[src/rtl/adc_spi_pkg.sv]
// ============================================================================
//  adc_spi_pkg : shared types and helpers for the MCP3008-style SPI responder
//  Revision    : 1.0
// ============================================================================
`default_nettype none

package adc_spi_pkg;

    localparam int CMD_BITS = 4;
    localparam int CH_W     = 3;

    typedef enum logic [2:0] {
        ST_IDLE       = 3'd0,
        ST_WAIT_START = 3'd1,
        ST_CMD        = 3'd2,
        ST_NULL       = 3'd3,
        ST_DATA       = 3'd4,
        ST_TRAIL      = 3'd5
    } state_e;

    // Unsigned a - b, clamped at zero rather than wrapping.
    function automatic logic [31:0] diff_sat(input logic [31:0] a, input logic [31:0] b);
        return (a > b) ? (a - b) : 32'd0;
    endfunction

endpackage

`default_nettype wire

[src/rtl/spi_in_sync.sv]
// ============================================================================
//  spi_in_sync : multi-flop synchronizer with rise/fall pulse outputs
//  Revision    : 1.0
// ============================================================================
`default_nettype none

module spi_in_sync #(
    parameter int   STAGES  = 2,
    parameter logic RST_VAL = 1'b0
) (
    input  logic clk_i,
    input  logic reset_i,
    input  logic d_i,
    output logic q_o,
    output logic rise_o,
    output logic fall_o
);

    logic [STAGES-1:0] sync_q;
    logic              prev_q;

    always_ff @(posedge clk_i or posedge reset_i) begin
        if (reset_i) begin
            sync_q <= {STAGES{RST_VAL}};
            prev_q <= RST_VAL;
        end else begin
            sync_q <= {sync_q[STAGES-2:0], d_i};
            prev_q <= sync_q[STAGES-1];
        end
    end

    assign q_o    = sync_q[STAGES-1];
    assign rise_o =  sync_q[STAGES-1] & ~prev_q;
    assign fall_o = ~sync_q[STAGES-1] &  prev_q;

endmodule

`default_nettype wire

[src/rtl/adc_spi_responder.sv]
// ============================================================================
//  adc_spi_responder : SPI mode-0 emulation of an 8-channel 10-bit ADC
//  Revision          : 1.0
// ============================================================================
`default_nettype none

module adc_spi_responder
    import adc_spi_pkg::*;
#(
    parameter int DATA_W      = 10,
    parameter int NCH         = 8,
    parameter int SYNC_STAGES = 2
) (
    input  logic                  clk_i,
    input  logic                  reset_i,
    input  logic                  sclk_i,
    input  logic                  ncs_i,
    input  logic                  mosi_i,
    input  logic [NCH*DATA_W-1:0] ch_data_i,
    output logic                  miso_o,
    output logic                  miso_oe_o,
    output logic                  cmd_valid_o,
    output logic                  cmd_single_o,
    output logic [CH_W-1:0]       cmd_chan_o,
    output logic                  frame_err_o,
    output logic                  busy_o
);

    localparam int CNT_W   = $clog2(DATA_W + 1);
    localparam int FLUSH_W = $clog2(SYNC_STAGES + 1);

    logic w_sclk_s, w_sclk_rise, w_sclk_fall;
    logic w_ncs_s,  w_ncs_rise,  w_ncs_fall;
    logic w_mosi_s, w_mosi_rise, w_mosi_fall;

    spi_in_sync #(.STAGES(SYNC_STAGES), .RST_VAL(1'b0)) u_sync_sclk (
        .clk_i(clk_i), .reset_i(reset_i), .d_i(sclk_i),
        .q_o(w_sclk_s), .rise_o(w_sclk_rise), .fall_o(w_sclk_fall)
    );

    spi_in_sync #(.STAGES(SYNC_STAGES), .RST_VAL(1'b1)) u_sync_ncs (
        .clk_i(clk_i), .reset_i(reset_i), .d_i(ncs_i),
        .q_o(w_ncs_s), .rise_o(w_ncs_rise), .fall_o(w_ncs_fall)
    );

    spi_in_sync #(.STAGES(SYNC_STAGES), .RST_VAL(1'b0)) u_sync_mosi (
        .clk_i(clk_i), .reset_i(reset_i), .d_i(mosi_i),
        .q_o(w_mosi_s), .rise_o(w_mosi_rise), .fall_o(w_mosi_fall)
    );

    state_e              state_q;
    logic [CMD_BITS-1:0] cmd_sh_q;
    logic [CNT_W-1:0]    bit_cnt_q;
    logic [DATA_W-1:0]   shift_q;
    logic [FLUSH_W-1:0]  flush_q;
    logic                armed_q;
    logic                miso_q, miso_oe_q, cmd_valid_q, cmd_single_q, frame_err_q, busy_q;
    logic [CH_W-1:0]     cmd_chan_q;

    // Channel and return word as they will be on the rise that captures D0.
    logic [CH_W-1:0]   w_chan;
    logic [DATA_W-1:0] w_sel, w_pair, w_diff, w_word;

    assign w_chan = {cmd_sh_q[1:0], w_mosi_s};
    assign w_sel  = ch_data_i[int'(w_chan) * DATA_W +: DATA_W];
    assign w_pair = ch_data_i[int'(w_chan ^ CH_W'(1)) * DATA_W +: DATA_W];
    assign w_diff = DATA_W'(diff_sat(32'(w_sel), 32'(w_pair)));
    assign w_word = cmd_sh_q[2] ? w_sel : w_diff;

    logic w_unused;
    assign w_unused = &{1'b0, w_sclk_s, w_ncs_rise, w_ncs_fall, w_mosi_rise, w_mosi_fall, cmd_sh_q[3]};

    always_ff @(posedge clk_i or posedge reset_i) begin
        if (reset_i) begin
            state_q      <= ST_IDLE;
            cmd_sh_q     <= '0;
            bit_cnt_q    <= '0;
            shift_q      <= '0;
            flush_q      <= '0;
            armed_q      <= 1'b0;
            miso_q       <= 1'b0;
            miso_oe_q    <= 1'b0;
            cmd_valid_q  <= 1'b0;
            cmd_single_q <= 1'b0;
            cmd_chan_q   <= '0;
            frame_err_q  <= 1'b0;
            busy_q       <= 1'b0;
        end else begin
            cmd_valid_q <= 1'b0;
            frame_err_q <= 1'b0;

            // A frame may only start after ncs has been seen high once the
            // synchronizer holds real pin data, so a reset with ncs held low
            // cannot resume or fake a frame.
            if (flush_q != FLUSH_W'(SYNC_STAGES)) begin
                flush_q <= flush_q + FLUSH_W'(1);
            end else if (w_ncs_s) begin
                armed_q <= 1'b1;
            end

            if (state_q != ST_IDLE && w_ncs_s) begin
                frame_err_q <= (state_q == ST_CMD) || (state_q == ST_NULL) ||
                               ((state_q == ST_DATA) && (bit_cnt_q != CNT_W'(DATA_W)));
                state_q     <= ST_IDLE;
                miso_q      <= 1'b0;
                miso_oe_q   <= 1'b0;
                busy_q      <= 1'b0;
            end else begin
                case (state_q)
                    ST_IDLE: begin
                        if (armed_q && !w_ncs_s) begin
                            busy_q    <= 1'b1;
                            miso_oe_q <= 1'b1;
                            miso_q    <= 1'b0;
                            state_q   <= ST_WAIT_START;
                        end
                    end
                    ST_WAIT_START: begin
                        if (w_sclk_rise && w_mosi_s) begin
                            bit_cnt_q <= '0;
                            state_q   <= ST_CMD;
                        end
                    end
                    ST_CMD: begin
                        if (w_sclk_rise) begin
                            cmd_sh_q <= {cmd_sh_q[CMD_BITS-2:0], w_mosi_s};
                            if (bit_cnt_q == CNT_W'(CMD_BITS - 1)) begin
                                cmd_single_q <= cmd_sh_q[2];
                                cmd_chan_q   <= w_chan;
                                shift_q      <= w_word;
                                cmd_valid_q  <= 1'b1;
                                bit_cnt_q    <= '0;
                                state_q      <= ST_NULL;
                            end else begin
                                bit_cnt_q <= bit_cnt_q + CNT_W'(1);
                            end
                        end
                    end
                    ST_NULL: begin
                        if (w_sclk_fall) begin
                            if (bit_cnt_q == '0) begin
                                miso_q    <= 1'b0;
                                bit_cnt_q <= CNT_W'(1);
                            end else begin
                                miso_q    <= shift_q[DATA_W-1];
                                shift_q   <= {shift_q[DATA_W-2:0], 1'b0};
                                bit_cnt_q <= CNT_W'(1);
                                state_q   <= ST_DATA;
                            end
                        end
                    end
                    ST_DATA: begin
                        // bit_cnt_q counts data bits already on miso.
                        if (w_sclk_fall) begin
                            if (bit_cnt_q == CNT_W'(DATA_W)) begin
                                miso_q  <= 1'b0;
                                state_q <= ST_TRAIL;
                            end else begin
                                miso_q    <= shift_q[DATA_W-1];
                                shift_q   <= {shift_q[DATA_W-2:0], 1'b0};
                                bit_cnt_q <= bit_cnt_q + CNT_W'(1);
                            end
                        end
                    end
                    ST_TRAIL: begin
                        miso_q <= 1'b0;
                    end
                    default: begin
                        state_q <= ST_IDLE;
                    end
                endcase
            end
        end
    end

    assign miso_o       = miso_q;
    assign miso_oe_o    = miso_oe_q;
    assign cmd_valid_o  = cmd_valid_q;
    assign cmd_single_o = cmd_single_q;
    assign cmd_chan_o   = cmd_chan_q;
    assign frame_err_o  = frame_err_q;
    assign busy_o       = busy_q;

endmodule

`default_nettype wire

[config.mk]
export PLATFORM = ihp-sg13g2
export DESIGN_NAME = adc_spi_responder
export DESIGN_NICKNAME = d
export VERILOG_FILES = /design/src/rtl/adc_spi_pkg.sv /design/src/rtl/spi_in_sync.sv /design/src/rtl/adc_spi_responder.sv
export SDC_FILE = /design/constraint.sdc
export NUM_CORES = 1
export LEC_CHECK = 0
export BUFFER_PORTS_ARGS = -buffer_cell sg13g2_buf_1
export CORE_MARGIN = 20
export CORE_UTILIZATION = 39
export CTS_CLUSTER_DIAMETER = 60
export DETAILED_ROUTE_END_ITERATION = 10
export PLACE_DENSITY_LB_ADDON = 0.05
export SYNTH_ARGS = -nofsm -noshare
export SYNTH_HDL_FRONTEND = slang
export SYNTH_SLANG_ARGS = --single-unit
[constraint.sdc]
create_clock -name clk_i -period 2 [get_ports clk_i]
set_input_delay 0.2 -clock clk_i [delete_from_list [all_inputs] [get_ports clk_i]]
set_output_delay 0.2 -clock clk_i [all_outputs]
set_load 0.05 [all_outputs]
* After elaboration in Yosys (flattened, before gate mapping)
Index checks and enable logic that the tools add are counted.
** Cells by class
- Add/subtract/negate cells :: 3
- $mul :: 2
- Order comparisons :: 1
- Equal/unequal tests :: 25
- Shift operators :: 2
- Mux-type cells :: 41
- Bitwise gates (word level) :: 7
- Reduce and logical (&&, ||, !) cells :: 23
** Operators with widths (number)
- 80-bit by 8-bit variable part select with 10-bit output :: 2
- 10-bit 2-to-1 mux :: 8
- 10-bit one-hot mux with 3 select lines :: 1
- 3-bit 2-to-1 mux :: 9
- 4-bit 2-to-1 mux :: 6
- 3-bit one-hot mux with 6 select lines :: 1
- 4-bit one-hot mux with 4 select lines :: 1
- 1-bit 2-to-1 mux :: 14
- 3-bit by 3-bit multiplier with 6-bit output (second input constant) :: 2
- 2-bit != test (second input constant) :: 6
- 3-bit by 2-bit != test with 1-bit output (second input constant) :: 4
- 3-bit != test (second input constant) :: 4
- 10-bit greater-than comparator :: 1
- 10-bit subtractor :: 1
- 9-bit AND reduction :: 1
- 4-bit AND reduction :: 2
- 8-bit AND reduction :: 1
- 7-bit AND reduction :: 1
- 3-bit by 2-bit == test with 1-bit output (second input constant) :: 2
- 3-bit == test (second input constant) :: 2
- 2-bit by 1-bit != test with 1-bit output (second input constant) :: 3
- 3-bit nonzero test :: 2
- 1-bit inverter :: 5
- 5-bit nonzero test :: 1
- 17 further kinds :: 24
** Storage, ports and cells
- Flip-flop bits (word level) :: 38
- Input port bits :: 85
- Output and inout bits :: 9
- Logic and storage cells :: 120

* Logic depth before layout (Yosys ltp)
Gate-level depths: netlist (run 1).
- Word-level depth :: 9
- Gate-level depth with buffers :: 13
- Depth with buffers taken out :: 9

* Cells and area by module
A second synthesis (run 1) with hierarchy kept.
** Second synthesis, totals
- Cells, all modules :: 491
- Area, all modules :: 8117.1 sq um
** By module, submodules not included
- adc_spi_responder :: times used 1, cells each 471, area each 7587.3 sq um, seq. area each 1518.7 sq um
- spi_in_sync (u_sync_mosi ...) :: times used 2, cells each 6, area each 170.6 sq um, seq. area each 147.0 sq um
- spi_in_sync (u_sync_ncs) :: times used 1, cells each 8, area each 188.7 sq um, seq. area each 147.0 sq um

* Least setup slack after synthesis (run 1)
Ideal clock, no wire load.
- Path kind :: register to register
- From :: register cmd_sh_q[1]
- To :: register shift_q[9]
- Data arrival time :: 1659 ps
- Required time :: 1871 ps
- Setup slack :: 212 ps
- Cell stages (with the launch flop) :: 13
- Period minus slack after synthesis :: 1788 ps
- Path through :: dfrbpq_1 -> buf_16 -> buf_16 -> mux2_2 -> mux4_1 -> nor2_1 -> a22oi_1 -> a22oi_1 -> o21ai_1 -> a221oi_1 -> buf_8 -> nand4_1 -> o21ai_1
** Between the ends
- Longest elaborated chain between the ends :: 8
** RTL lines
- start, declared :: RTL line adc_spi_responder.sv:52 : logic [CMD_BITS-1:0] cmd_sh_q;
- start signal, assigned :: RTL line adc_spi_responder.sv:126 : cmd_sh_q <= {cmd_sh_q[CMD_BITS-2:0], w_mosi_s};
- 3-bit by 3-bit multiplier with 6-bit output (on tied branches) :: RTL line adc_spi_responder.sv:65, adc_spi_responder.sv:66
- 80-bit by 8-bit variable part select with 10-bit output (on tied branches) :: RTL line adc_spi_responder.sv:65, adc_spi_responder.sv:66
- 10-bit subtractor or 10-bit greater-than comparator (tied branches) :: RTL line adc_spi_pkg.sv:23 : return (a > b) ? (a - b) : 32'd0;
- 10-bit 2-to-1 mux :: RTL line adc_spi_pkg.sv:23
- 10-bit 2-to-1 mux * :: RTL line adc_spi_responder.sv:68 : assign w_word = cmd_sh_q[2] ? w_sel : w_diff;
- 10-bit 2-to-1 mux * :: RTL line adc_spi_responder.sv:127 : if (bit_cnt_q == CNT_W'(CMD_BITS - 1)) begin
- 10-bit 2-to-1 mux * :: RTL line adc_spi_responder.sv:125 : if (w_sclk_rise) begin
- 10-bit one-hot mux with 3 select lines * :: RTL line adc_spi_responder.sv:109 : case (state_q)
- end signal, assigned :: RTL line adc_spi_responder.sv:130 : shift_q <= w_word;
- end signal, assigned :: RTL line adc_spi_responder.sv:146 : shift_q <= {shift_q[DATA_W-2:0], 1'b0};
- end signal, assigned :: RTL line adc_spi_responder.sv:160 : shift_q <= {shift_q[DATA_W-2:0], 1'b0};
- end, declared :: RTL line adc_spi_responder.sv:54 : logic [DATA_W-1:0] shift_q;
Every way passes the cells marked *; elsewhere a longest branch is shown, timed or not. The select of a mux whose other input is x is not followed.
A chain may end at the register's enable or synchronous reset.

* Worst setup path in the final report (run 1)
- From :: register cmd_sh_q[1]
- To :: register shift_q[2]
The elaborated chain is that of the path after synthesis.

==> impl_summary.log, run 1 <==
[metrics] Well Taps: 0
[metrics] Gate power share: 39.1%
[metrics] hold buffers post-CTS: 0
[metrics] clk root buf: sg13g2_buf_8
[metrics] most numerous cell on the critical path: sg13g2_buf_8
[metrics] synthesized net count: 604
[metrics] drt first-iter violations: 213
[metrics] slew at the pin with the worst max-slew slack: 295 ps
[metrics] timing startpoint of the critical path: cmd_sh_q[1]
[metrics] end of the worst register-to-register path: shift_q[2]
[metrics] proportion of layout cells with a drive suffix above 1: 6.95%
[metrics] first-pass GRT wire length: 27.6 mm
[metrics] share of the core filled with cells: 46.9%
[metrics] Yosys Warn Count: 1
[metrics] number of max-cap violations: 0
[metrics] routed vias/inst: 6.19
[metrics] number of global-route vias before repair: 4344
[metrics] R2R Path Start: cmd_sh_q[1]
[metrics] power share of the clock group: 17.9%
[metrics] GPL Wtd Cong: 0.585
[metrics] leakage power: 680 nW
[metrics] category of the worst setup path capture point: flip-flop
[metrics] CTS tree: done
[metrics] DRC errors left: 0
[metrics] floorplan die width: 182 um
[metrics] number of max-fanout violations in the final report: 0
[metrics] area growth from synthesis to layout: 14.8%
[metrics] cell area after technology mapping: 0.00787 mm^2
[metrics] Final Setup Violations: 0
[metrics] cell count along the critical path: 14
[metrics] Clock Sinks: 38
[metrics] number of register bits inferred by synthesis: 38
[metrics] clock buffers created by TritonCTS: 9
[metrics] number of top-level pins: 94
[metrics] count of final max-slew check failures: 0
[metrics] DRT antenna net count: 0
[metrics] Initial DRT Pass Iterations: 4
[metrics] Worst path slowest cell: sg13g2_dfrbpq_2
[metrics] Seq/Total Area, Yosys: 23.7%
[metrics] kind of cell with the highest combined delay on the critical path: buffers and inverters
[metrics] Internal: 0.00209 W
[metrics] Final Hold Viols: 0
[metrics] worst-path fanout max: 8
[metrics] critical path, cell by cell: buf_8, buf_8, buf_8, mux2_1, nor3_1, or4_1, nand3_1, a22oi_1, o21ai_1, a221oi_1, buf_2, buf_8, nand3_1, a22oi_1
[metrics] global route overflow: 0
[metrics] total power after layout: 0.00299 W
[metrics] number of cells traversed by the worst register-to-register path: 14
[metrics] unrepaired setup endpoints after global routing: true
[metrics] clock insertion delay at the later pin of the skew report: 170 ps
[metrics] worst setup path endpoint: shift_q[2]
[metrics] worst hold margin: 114 ps
[metrics] post-detailed-route wirelength per cell: 26.7 um
[metrics] number of buffer and inverter instances along the worst setup path: 5
[metrics] PwrDens: 331 mW/mm^2
[metrics] Worst EP arrival: 1950 ps
[metrics] sw power: 0.000898 W
[metrics] Syn Inst Count: 519
[metrics] launching element type of the critical path: flip-flop
[metrics] number of antenna violations at the first check in global routing: 0
[metrics] Hold/Removal Path Class: in -> reg
[metrics] delay contributed by the slowest stage of the critical path: 200 ps
[metrics] maximum number of pins on one net before global-route repair: 9
[metrics] VDD IR max: 6430 uV
[metrics] commonest non-fill, non-tap cells in the layout: sg13g2_buf_1 (146), sg13g2_o21ai_1 (50), sg13g2_mux2_1 (42)
[metrics] FF-to-FF setup slack: 90 ps
[metrics] Post-Synthesis Mean Instance Area: 15.2 um^2
[metrics] Rel. slew slack: 88.2%
[metrics] antenna diode instance count: 0
[metrics] outcome: complete, no violations
[metrics] min Tclk post-route: 1910 ps
[metrics] GRT Util Overall: 7.07%
[metrics] worst-case clock buffer depth: 2
[metrics] WS Path Type: reg -> reg
[metrics] non-filler cells in the finished layout: 662
[metrics] Max Fclk: 0.524 GHz
[metrics] overall die area: 0.0331 mm^2
[metrics] sum of net half-perimeters after detailed placement: 15.1 mm
[metrics] clock transition at the registers of the reported paths: 30 ps
[metrics] Core Region: 0.0193 mm^2
[metrics] DR vias: 4098
[metrics] effective utilization at floorplan: 40.8%
[metrics] DRT Wirelength: 17.7 mm
[metrics] sequential share of power: 43.0%
[metrics] most frequent standard cell in the layout excluding fill and tap cells: sg13g2_buf_1
[metrics] skew final: 2.92 ps
[metrics] Nets: 747
[metrics] required time at the worst-slack endpoint: 2040 ps
[metrics] total placed cells including tap cells: 644
[metrics] unique cell type count in the Yosys netlist: 33
[metrics] Placement Rows: 36
[metrics] period utilisation layout: 95.5%
[metrics] Sw Ratio: 30.0%
[metrics] predominant post-synthesis flop cell: sg13g2_dfrbpq_1
[metrics] maximum level of the CTS H-tree: 3
[metrics] number of I/O port buffers: 93
[metrics] DIE HEIGHT: 182 um
per-stage QoR:
| stage | setup TNS [ps] | area [um^2] | worst slack [ps] |
|---|---|---|---|
| CTS | 0 | 8950 | 17.6 |
| global route | -192 | 9040 | -41.1 |
| global placement | 0 | 8730 | 90.0 |
| detailed placement | 0 | 8730 | 37.6 |
| finish | 0 | 9040 | 90.6 |
| floorplan | 0 | 7870 | 212 |
cells by family (layout without fill, tap and decap cells):
kind of cell | Yosys count | after routing | synth area share (%)
compound gates | 109 | 109 | 13.6
xor+xnor | 46 | 46 | 8.48
buf+inv | 56 | 199 | 6.94
flops | 38 | 38 | 23.7
mux | 80 | 80 | 26.0
simple gates | 190 | 190 | 21.4
cell type report:
class | count | area, um^2
Sequential cell | 38 | 1860
Multi-Input combinational cell | 425 | 5480
Clock inverter | 2 | 10.9
Fill cell | 1186 | 10200
Inverter | 21 | 123
Clock buffer | 9 | 212
Timing Repair Buffer | 167 | 1350
synth_stat cells (all sizes together) (14+ instances only):
cell type | instances | area (um^2)
nor2 | 32 | 232
nand3 | 25 | 227
xor2 | 23 | 334
a21oi | 35 | 318
nand2b | 23 | 209
and2 | 17 | 154
nor3 | 14 | 127
nand2 | 32 | 232
mux4 | 29 | 1100
inv | 21 | 123
o21ai | 50 | 454
mux2 | 51 | 942
nor2b | 21 | 194
xnor2 | 23 | 334
dfrbpq | 38 | 1860
buf | 35 | 423
metal layers:
layer / part of all wire [%] / vias to the layer above / routed length (um) / GRT usage [%]
Metal5: 0 / - / 0 / 0
Metal4: 1.2 / 0 / 212 / 0
Metal3: 43 / 38 / 7590 / 10.7
Metal2: 56 / 1847 / 9880 / 18.5
Metal1: - / 2213 / - / -
worst register-to-register path: cells and delay by family (launching register included):
| kind | cells | stage delay, ps |
|---|---|---|
| mux | 1 | 190 |
| simple gates | 4 | 390 |
| flops | 1 | 200 |
| compound gates | 4 | 490 |
| buf+inv | 5 | 520 |
power by group through the flow:
stage | Combinational [W] | Clock, W | Sequential [W]
after detailed placement | 0.00115 | 0 | 0.00130
after CTS | 0.00116 | 0.000545 | 0.00129
after global placement | 0.00114 | 0 | 0.00130
after floorplan | 0.000873 | 0 | 0.00128
final | 0.00117 | 0.000536 | 0.00129
after global routing | 0.00128 | 0.000577 | 0.00130
worst min-delay path by stage:
stage,startpoint,cells past startpoint,to
6_report,mosi_i,1,u_sync_mosi.sync_q[0]
3_3_place_gp,u_sync_mosi.sync_q[0],0,u_sync_mosi.sync_q[1]
3_5_place_dp,u_sync_mosi.sync_q[0],0,u_sync_mosi.sync_q[1]
5_1_grt,mosi_i,1,u_sync_mosi.sync_q[0]
2_1_floorplan,u_sync_mosi.sync_q[0],0,u_sync_mosi.sync_q[1]
4_1_cts,mosi_i,1,u_sync_mosi.sync_q[0]
flip-flops by register name, summed over array words and instances, names as in the netlist:
register,count
shift_q,10
bit_cnt_q,4
cmd_chan_o,3
cmd_sh_q,3
state_q,3
flush_q,2
u_sync_mosi.sync_q,2
u_sync_ncs.sync_q,2
u_sync_sclk.sync_q,2
armed_q,1
busy_o,1
cmd_single_o,1
cmd_valid_o,1
frame_err_o,1
miso_o,1
u_sync_sclk.prev_q,1
what timing repair did:
item	4_1_cts	5_1_grt
endpoints found under the setup margin	0	10
resized for setup	0	9
setup buffers	0	7
Note: power is estimated with default switching activity, not from simulation.
==> inputs of run 2 (changes only) <==
Settings changed: CORE_UTILIZATION 39 to 50.
==> impl_summary.log, run 2 (synthesis results as in run 1) <==
[metrics] outcome: complete, no violations (unchanged)
[metrics] DRC errors left: 0 (unchanged)
[metrics] effective utilization at floorplan: 51.9% (was 40.8%)
[metrics] worst-case clock buffer depth: 2 (unchanged)
[metrics] Final Setup Violations: 0 (unchanged)
[metrics] most numerous cell on the critical path: sg13g2_o21ai_1 (was sg13g2_buf_8)
[metrics] min Tclk post-route: 1910 ps (about the same)
[metrics] clock buffers created by TritonCTS: 9 (unchanged)
[metrics] Post-Layout Inst Area: 0.00896 mm^2 (was 0.00904 mm^2)
[metrics] Final Hold Viols: 0 (unchanged)
[metrics] WS Path Type: reg -> reg (unchanged)
[metrics] share of the core filled with cells: 59.1% (was 46.9%)
[metrics] drt first-iter violations: 188 (was 213)
[metrics] routed vias/inst: 6.35 (was 6.19)
[metrics] number of global-route vias before repair: 4273 (was 4344)
[metrics] Hold/Removal Path Class: in -> reg (unchanged)
[metrics] Worst path slowest cell: sg13g2_dfrbpq_2 (unchanged)
[metrics] VDD IR max: 6960 uV (was 6430 uV)
[metrics] period utilisation layout: 95.4% (was 95.5%)
[metrics] DRT antenna net count: 0 (unchanged)
[metrics] floorplan die width: 165 um (was 182 um)
[metrics] first-pass GRT wire length: 26.2 mm (was 27.6 mm)
[metrics] Initial DRT Pass Iterations: 4 (unchanged)
[metrics] Clock Sinks: 38 (unchanged)
[metrics] number of max-fanout violations in the final report: 0 (unchanged)
[metrics] Worst EP arrival: 2000 ps (was 1950 ps)
[metrics] slew at the pin with the worst max-slew slack: 254 ps (was 295 ps)
[metrics] worst-path fanout max: 8 (unchanged)
[metrics] skew final: 6.47 ps (was 2.92 ps)
[metrics] required time at the worst-slack endpoint: 2090 ps (was 2040 ps)
[metrics] CTS tree: done (unchanged)
[metrics] area growth from synthesis to layout: 13.8% (was 14.8%)
[metrics] clk root buf: sg13g2_buf_4 (was sg13g2_buf_8)
[metrics] number of top-level pins: 94 (unchanged)
[metrics] global route overflow: 0 (unchanged)
[metrics] post-detailed-route wirelength per cell: 25.1 um (was 26.7 um)
[metrics] Max Fclk: 0.524 GHz (about the same)
[metrics] commonest non-fill, non-tap cells in the layout: sg13g2_buf_1 (145), sg13g2_o21ai_1 (50), sg13g2_mux2_1 (41) (was sg13g2_buf_1 (146), sg13g2_o21ai_1 (50), sg13g2_mux2_1 (42))
[metrics] DIE HEIGHT: 165 um (was 182 um)
[metrics] unrepaired setup endpoints after global routing: true (unchanged)
[metrics] delay contributed by the slowest stage of the critical path: 220 ps (was 200 ps)
[metrics] number of max-cap violations: 0 (unchanged)
[metrics] number of flip-flops in the largest register: 10 (unchanged)
[metrics] critical path, cell by cell: buf_8, buf_4, mux2_1, nor3_1, or4_1, nand3_1, a22oi_1, o21ai_1, a221oi_1, buf_2, nand4_1, o21ai_1 (was buf_8, buf_8, buf_8, mux2_1, nor3_1, or4_1, nand3_1, a22oi_1, o21ai_1, a221oi_1, buf_2, buf_8, nand3_1, a22oi_1)
[metrics] DRT Wirelength: 16.6 mm (was 17.7 mm)
[metrics] Top Registers: shift_q (10), bit_cnt_q (4) (unchanged)
[metrics] Nets: 745 (was 747)
[metrics] sum of net half-perimeters after detailed placement: 13.9 mm (was 15.1 mm)
[metrics] Placement Rows: 32 (was 36)
[metrics] Rel. slew slack: 89.9% (was 88.2%)
[metrics] leakage power: 429 nW (was 680 nW)
[metrics] launching element type of the critical path: flip-flop (unchanged)
[metrics] DR vias: 4189 (was 4098)
[metrics] antenna diode instance count: 0 (unchanged)
[metrics] count of final max-slew check failures: 0 (unchanged)
[metrics] Most flops, register: shift_q (unchanged)
[metrics] post-detailed-placement cell area: 0.00861 mm^2 (was 0.00873 mm^2)
[metrics] number of antenna violations at the first check in global routing: 0 (unchanged)
[metrics] proportion of layout cells with a drive suffix above 1: 7.73% (was 6.95%)
[metrics] clock insertion delay at the later pin of the skew report: 220 ps (was 170 ps)
[metrics] Core Region: 0.0152 mm^2 (was 0.0193 mm^2)
[metrics] PwrDens: 309 mW/mm^2 (was 331 mW/mm^2)
[metrics] Well Taps: 0 (unchanged)
[metrics] GRT Util Overall: 8.20% (was 7.07%)
[metrics] maximum number of pins on one net before global-route repair: 9 (unchanged)
[metrics] GPL Wtd Cong: 0.596 (was 0.585)
[metrics] most frequent standard cell in the layout excluding fill and tap cells: sg13g2_buf_1 (unchanged)
[metrics] hold buffers post-CTS: 0 (unchanged)
[metrics] category of the worst setup path capture point: flip-flop (unchanged)
[metrics] number of I/O port buffers: 93 (unchanged)
[metrics] clock transition at the registers of the reported paths: 40 ps (was 30 ps)
[metrics] maximum level of the CTS H-tree: 3 (unchanged)
[metrics] overall die area: 0.0274 mm^2 (was 0.0331 mm^2)
[run 2: cell types whose count changed in the layout (fill, tap and decap cells not counted), moves of 2 or more]
cell            before  now
sg13g2_nor2b_1      20   18
sg13g2_nor3_2        0    2
sg13g2_nor2b_2       1    3
sg13g2_buf_8        16    6
sg13g2_nor3_1       14   12
sg13g2_buf_4         0   10
[run 2: worst paths after layout]
check	start	endpoint	slack, ps	cells after the start
setup / recovery	cmd_sh_q[1]	shift_q[8]	90	12
hold / removal	mosi_i	u_sync_mosi.sync_q[0]	60	1
setup reg to reg	cmd_sh_q[1]	shift_q[8]	90	12
hold reg to reg	u_sync_sclk.sync_q[0]	u_sync_sclk.sync_q[1]	200	0
max in group asynchronous	reset_i	shift_q[6]	1180	4
min in group asynchronous	reset_i	bit_cnt_q[3]	330	2
[run 2: what timing repair did]
item,in CTS,in global routing
pin swaps,0,14
resized for setup,1,21
hold endpoints to repair,0,0
endpoints found under the setup margin,1,10
setup buffers,0,16
[run 2: metrics by stage]
step | setup WS, ps | power [W] | hold slack (ps) | instances | TNS [ps]
floorplan | 212 | 0.00215 | 184 | 519 | 0
global placement | 81.8 | 0.00238 | 186 | 633 | 0
detailed placement | -1.16 | 0.00241 | 187 | 633 | -1.16
CTS | 14.4 | 0.00275 | 45.9 | 644 | 0
global route | -37.2 | 0.00294 | 26.9 | 660 | -54.2
finish | 93.0 | 0.00277 | 58.5 | 660 | 0
[run 2: final cells by class]
cell class | instances | area [um^2]
Fill cell | 859 | 6190
Multi-Input combinational cell | 425 | 5500
Sequential cell | 38 | 1870
Timing Repair Buffer | 165 | 1330
Clock buffer | 9 | 131
Inverter | 21 | 123
Clock inverter | 2 | 10.9
[run 2: worst max-delay path: cells and delay by family, from the launching register on]
kind                   cells  cell delay [ps]
and+or+nand+nor            4              430
buffers and inverters      3              360
DFF                        1              220
muxes                      1              200
AOI/OAI and AO/OA          4              560
[run 2: routing by layer]
metal | part of all wire (%) | global-route usage [%] | wire length (um) | vias up
Metal1 | - | - | - | 2208
Metal4 | 1.8 | 0 | 304 | 0
Metal3 | 43 | 12.6 | 7050 | 65
Metal2 | 56 | 21.2 | 9220 | 1916
Metal5 | 0 | 0 | 0 | -
[run 2: power by group]
| group | internal, W | switching, W | total, W |
|---|---|---|---|
| clock | 0.000168 | 0.000172 | 0.000340 |
| sequential | 0.00121 | 0.0000606 | 0.00127 |
| combinational | 0.000531 | 0.000627 | 0.00116 |
==> inputs of run 3 (changes only) <==
Settings changed: SYNTH_HIERARCHICAL from default to 1.
==> impl_summary.log, run 3 <==
[metrics] Well Taps: 0 (unchanged)
[metrics] clock transition at the registers of the reported paths: 40 ps (about the same)
[metrics] global route overflow: 0 (unchanged)
[metrics] timing startpoint of the critical path: cmd_sh_q[1] (unchanged)
[metrics] routed vias/inst: 6.50 (was 6.35)
[metrics] sum of net half-perimeters after detailed placement: 13.9 mm (about the same)
[metrics] leakage power: 454 nW (was 429 nW)
[metrics] VDD IR max: 10100 uV (was 6960 uV)
[metrics] Post-Synthesis Mean Instance Area: 16.4 um^2 (was 15.2 um^2)
[metrics] Most flops, register: shift_q (unchanged)
[metrics] maximum level of the CTS H-tree: 3 (unchanged)
[metrics] worst-path fanout max: 8 (unchanged)
[metrics] number of antenna violations at the first check in global routing: 0 (unchanged)
[metrics] share of the core filled with cells: 58.0% (was 59.1%)
[metrics] DIE HEIGHT: 166 um (was 165 um)
[metrics] floorplan die width: 166 um (was 165 um)
[metrics] drt first-iter violations: 213 (was 188)
[metrics] PwrDens: 450 mW/mm^2 (was 309 mW/mm^2)
[metrics] Worst EP arrival: 1990 ps (was 2000 ps)
[metrics] worst-case clock buffer depth: 2 (unchanged)
[metrics] number of max-cap violations: 0 (unchanged)
[metrics] Final Setup Violations: 0 (unchanged)
[metrics] Rel. slew slack: 87.7% (was 89.9%)
[metrics] Clock Sinks: 38 (unchanged)
[metrics] slew at the pin with the worst max-slew slack: 307 ps (was 254 ps)
[metrics] category of the worst setup path capture point: flip-flop (unchanged)
[metrics] DRT antenna net count: 0 (unchanged)
[metrics] GRT Util Overall: 7.96% (was 8.20%)
[metrics] GPL Wtd Cong: 0.575 (was 0.596)
[metrics] Initial DRT Pass Iterations: 4 (unchanged)
[metrics] required time at the worst-slack endpoint: 2100 ps (was 2090 ps)
[metrics] Core Region: 0.0152 mm^2 (about the same)
[metrics] effective utilization at floorplan: 52.4% (was 51.9%)
[metrics] maximum number of pins on one net before global-route repair: 9 (unchanged)
[metrics] CTS tree: done (unchanged)
[metrics] first-pass GRT wire length: 26.0 mm (was 26.2 mm)
[metrics] launching element type of the critical path: flip-flop (unchanged)
[metrics] FF-to-FF setup slack: 120 ps (was 90 ps)
[metrics] number of I/O port buffers: 93 (unchanged)
[metrics] Syn Inst Count: 485 (was 519)
[metrics] number of max-fanout violations in the final report: 0 (unchanged)
[metrics] area growth from synthesis to layout: 10.6% (was 13.8%)
[metrics] clock buffers created by TritonCTS: 9 (unchanged)
[metrics] min Tclk post-route: 1880 ps (was 1910 ps)
[metrics] most frequent standard cell in the layout excluding fill and tap cells: sg13g2_buf_1 (unchanged)
[metrics] cell area after technology mapping: 0.00798 mm^2 (was 0.00787 mm^2)
[metrics] period utilisation layout: 94.2% (was 95.4%)
[metrics] WS Path Type: reg -> reg (unchanged)
[metrics] overall die area: 0.0277 mm^2 (was 0.0274 mm^2)
[metrics] post-detailed-route wirelength per cell: 27.2 um (was 25.1 um)
[metrics] fill cell count: 806 (was 859)
[metrics] count of final max-slew check failures: 0 (unchanged)
[metrics] synthesized net count: 570 (was 604)
[metrics] R2R Path Start: cmd_sh_q[1] (unchanged)
[metrics] commonest non-fill, non-tap cells in the layout: sg13g2_buf_1 (127), sg13g2_nand2b_1 (42), sg13g2_mux4_1 (40) (was sg13g2_buf_1 (145), sg13g2_o21ai_1 (50), sg13g2_mux2_1 (41))
[metrics] antenna diode instance count: 0 (unchanged)
[metrics] Nets: 693 (was 745)
[metrics] Top Registers: shift_q (10), bit_cnt_q (4) (unchanged)
[metrics] DR vias: 3949 (was 4189)
[metrics] number of global-route vias before repair: 4036 (was 4273)
[metrics] number of cells traversed by the worst register-to-register path: 12 (unchanged)
[metrics] number of flip-flops in the largest register: 10 (unchanged)
[metrics] post-CTS repair timing setup buffer count: 0 (unchanged)
[metrics] Hold/Removal Path Class: in -> reg (unchanged)
[metrics] area taken by multi-input logic gates: 0.00548 mm^2 (was 0.00550 mm^2)
[metrics] Yosys Warn Count: 6 (was 1)
[metrics] storage element area: 0.00186 mm^2 (was 0.00187 mm^2)
[metrics] clk root buf: sg13g2_buf_4 (unchanged)
[metrics] worst setup path endpoint: shift_q[2] (was shift_q[8])
[metrics] Max Fclk: 0.531 GHz (was 0.524 GHz)
[metrics] Placement Rows: 32 (unchanged)
[metrics] proportion of layout cells with a drive suffix above 1: 8.72% (was 7.73%)
[metrics] DRT Wirelength: 16.5 mm (was 16.6 mm)
[metrics] total power after layout: 0.00397 W (was 0.00277 W)
[metrics] clock insertion delay at the later pin of the skew report: 230 ps (was 220 ps)
[metrics] outcome: complete, no violations (unchanged)
[metrics] DRC errors left: 0 (unchanged)
[metrics] number of top-level pins: 94 (unchanged)
[metrics] end of the worst register-to-register path: shift_q[2] (was shift_q[8])
[metrics] Final Hold Viols: 0 (unchanged)
[metrics] skew final: 4.68 ps (was 6.47 ps)
run 3: final cells by class:
type,instances,area share (%)
Clock buffer,9,1.48
Sequential cell,38,21.1
Inverter,21,1.32
Multi-Input combinational cell,391,62.1
Timing Repair Buffer,147,13.8
Clock inverter,2,0.123
run 3: how the worst min path moves through the flow:
stage	endpoint	cells past startpoint	start	slack, ps
3_5_place_dp	u_sync_sclk/sync_q[1]	0	u_sync_sclk/sync_q[0]	190
4_1_cts	u_sync_mosi/sync_q[0]	1	mosi_i	40
5_1_grt	u_sync_mosi/sync_q[0]	1	mosi_i	30
3_3_place_gp	u_sync_sclk/sync_q[1]	0	u_sync_sclk/sync_q[0]	190
2_1_floorplan	u_sync_mosi/sync_q[1]	0	u_sync_mosi/sync_q[0]	180
6_report	u_sync_mosi/sync_q[0]	1	mosi_i	50
run 3: what timing repair did:
item                       CTS  global route
setup endpoints to repair    0            10
gates resized for setup      0             9
hold buffers                 0             0
hold endpoints to repair     0             0
run 3: through the flow:
stage | TNS [ps] | area [um^2] | std cells | hold WS, ps | setup WS, ps
after floorplan | 0 | 7980 | 485 | 184 | 259
after global placement | 0 | 8640 | 597 | 187 | 113
after detailed placement | 0 | 8640 | 597 | 186 | 89.3
after CTS | 0 | 8780 | 608 | 39.3 | 63.2
after global routing | -9.57 | 8830 | 608 | 28.1 | -9.57
final | 0 | 8830 | 608 | 48.6 | 116
run 3: power by group:
| group | internal (W) | switching [W] | total [W] |
|---|---|---|---|
| sequential | 0.00129 | 0.0000946 | 0.00139 |
| clock | 0.000168 | 0.000171 | 0.000339 |
| combinational | 0.00113 | 0.00112 | 0.00225 |
run 3: worst max-delay path: stages, from the launching register on:
cell and delay, ps:
sg13g2_dfrbpq_2 210, sg13g2_buf_8 90, sg13g2_buf_8 80, sg13g2_mux2_1 190, sg13g2_nand2b_1 120, sg13g2_mux4_1 210, sg13g2_a221oi_1 250, sg13g2_nor4_2 80
sg13g2_a21oi_2 80, sg13g2_and2_2 160, sg13g2_buf_1 100, sg13g2_a22oi_1 70, sg13g2_a22oi_1 100
run 3: layer usage:
metal	vias up	track usage, %	wire, um
Metal5	-	0	0
Metal4	0	0	445
Metal3	93	11.6	6780
Metal2	1791	21.4	9310
Metal1	2065	-	-
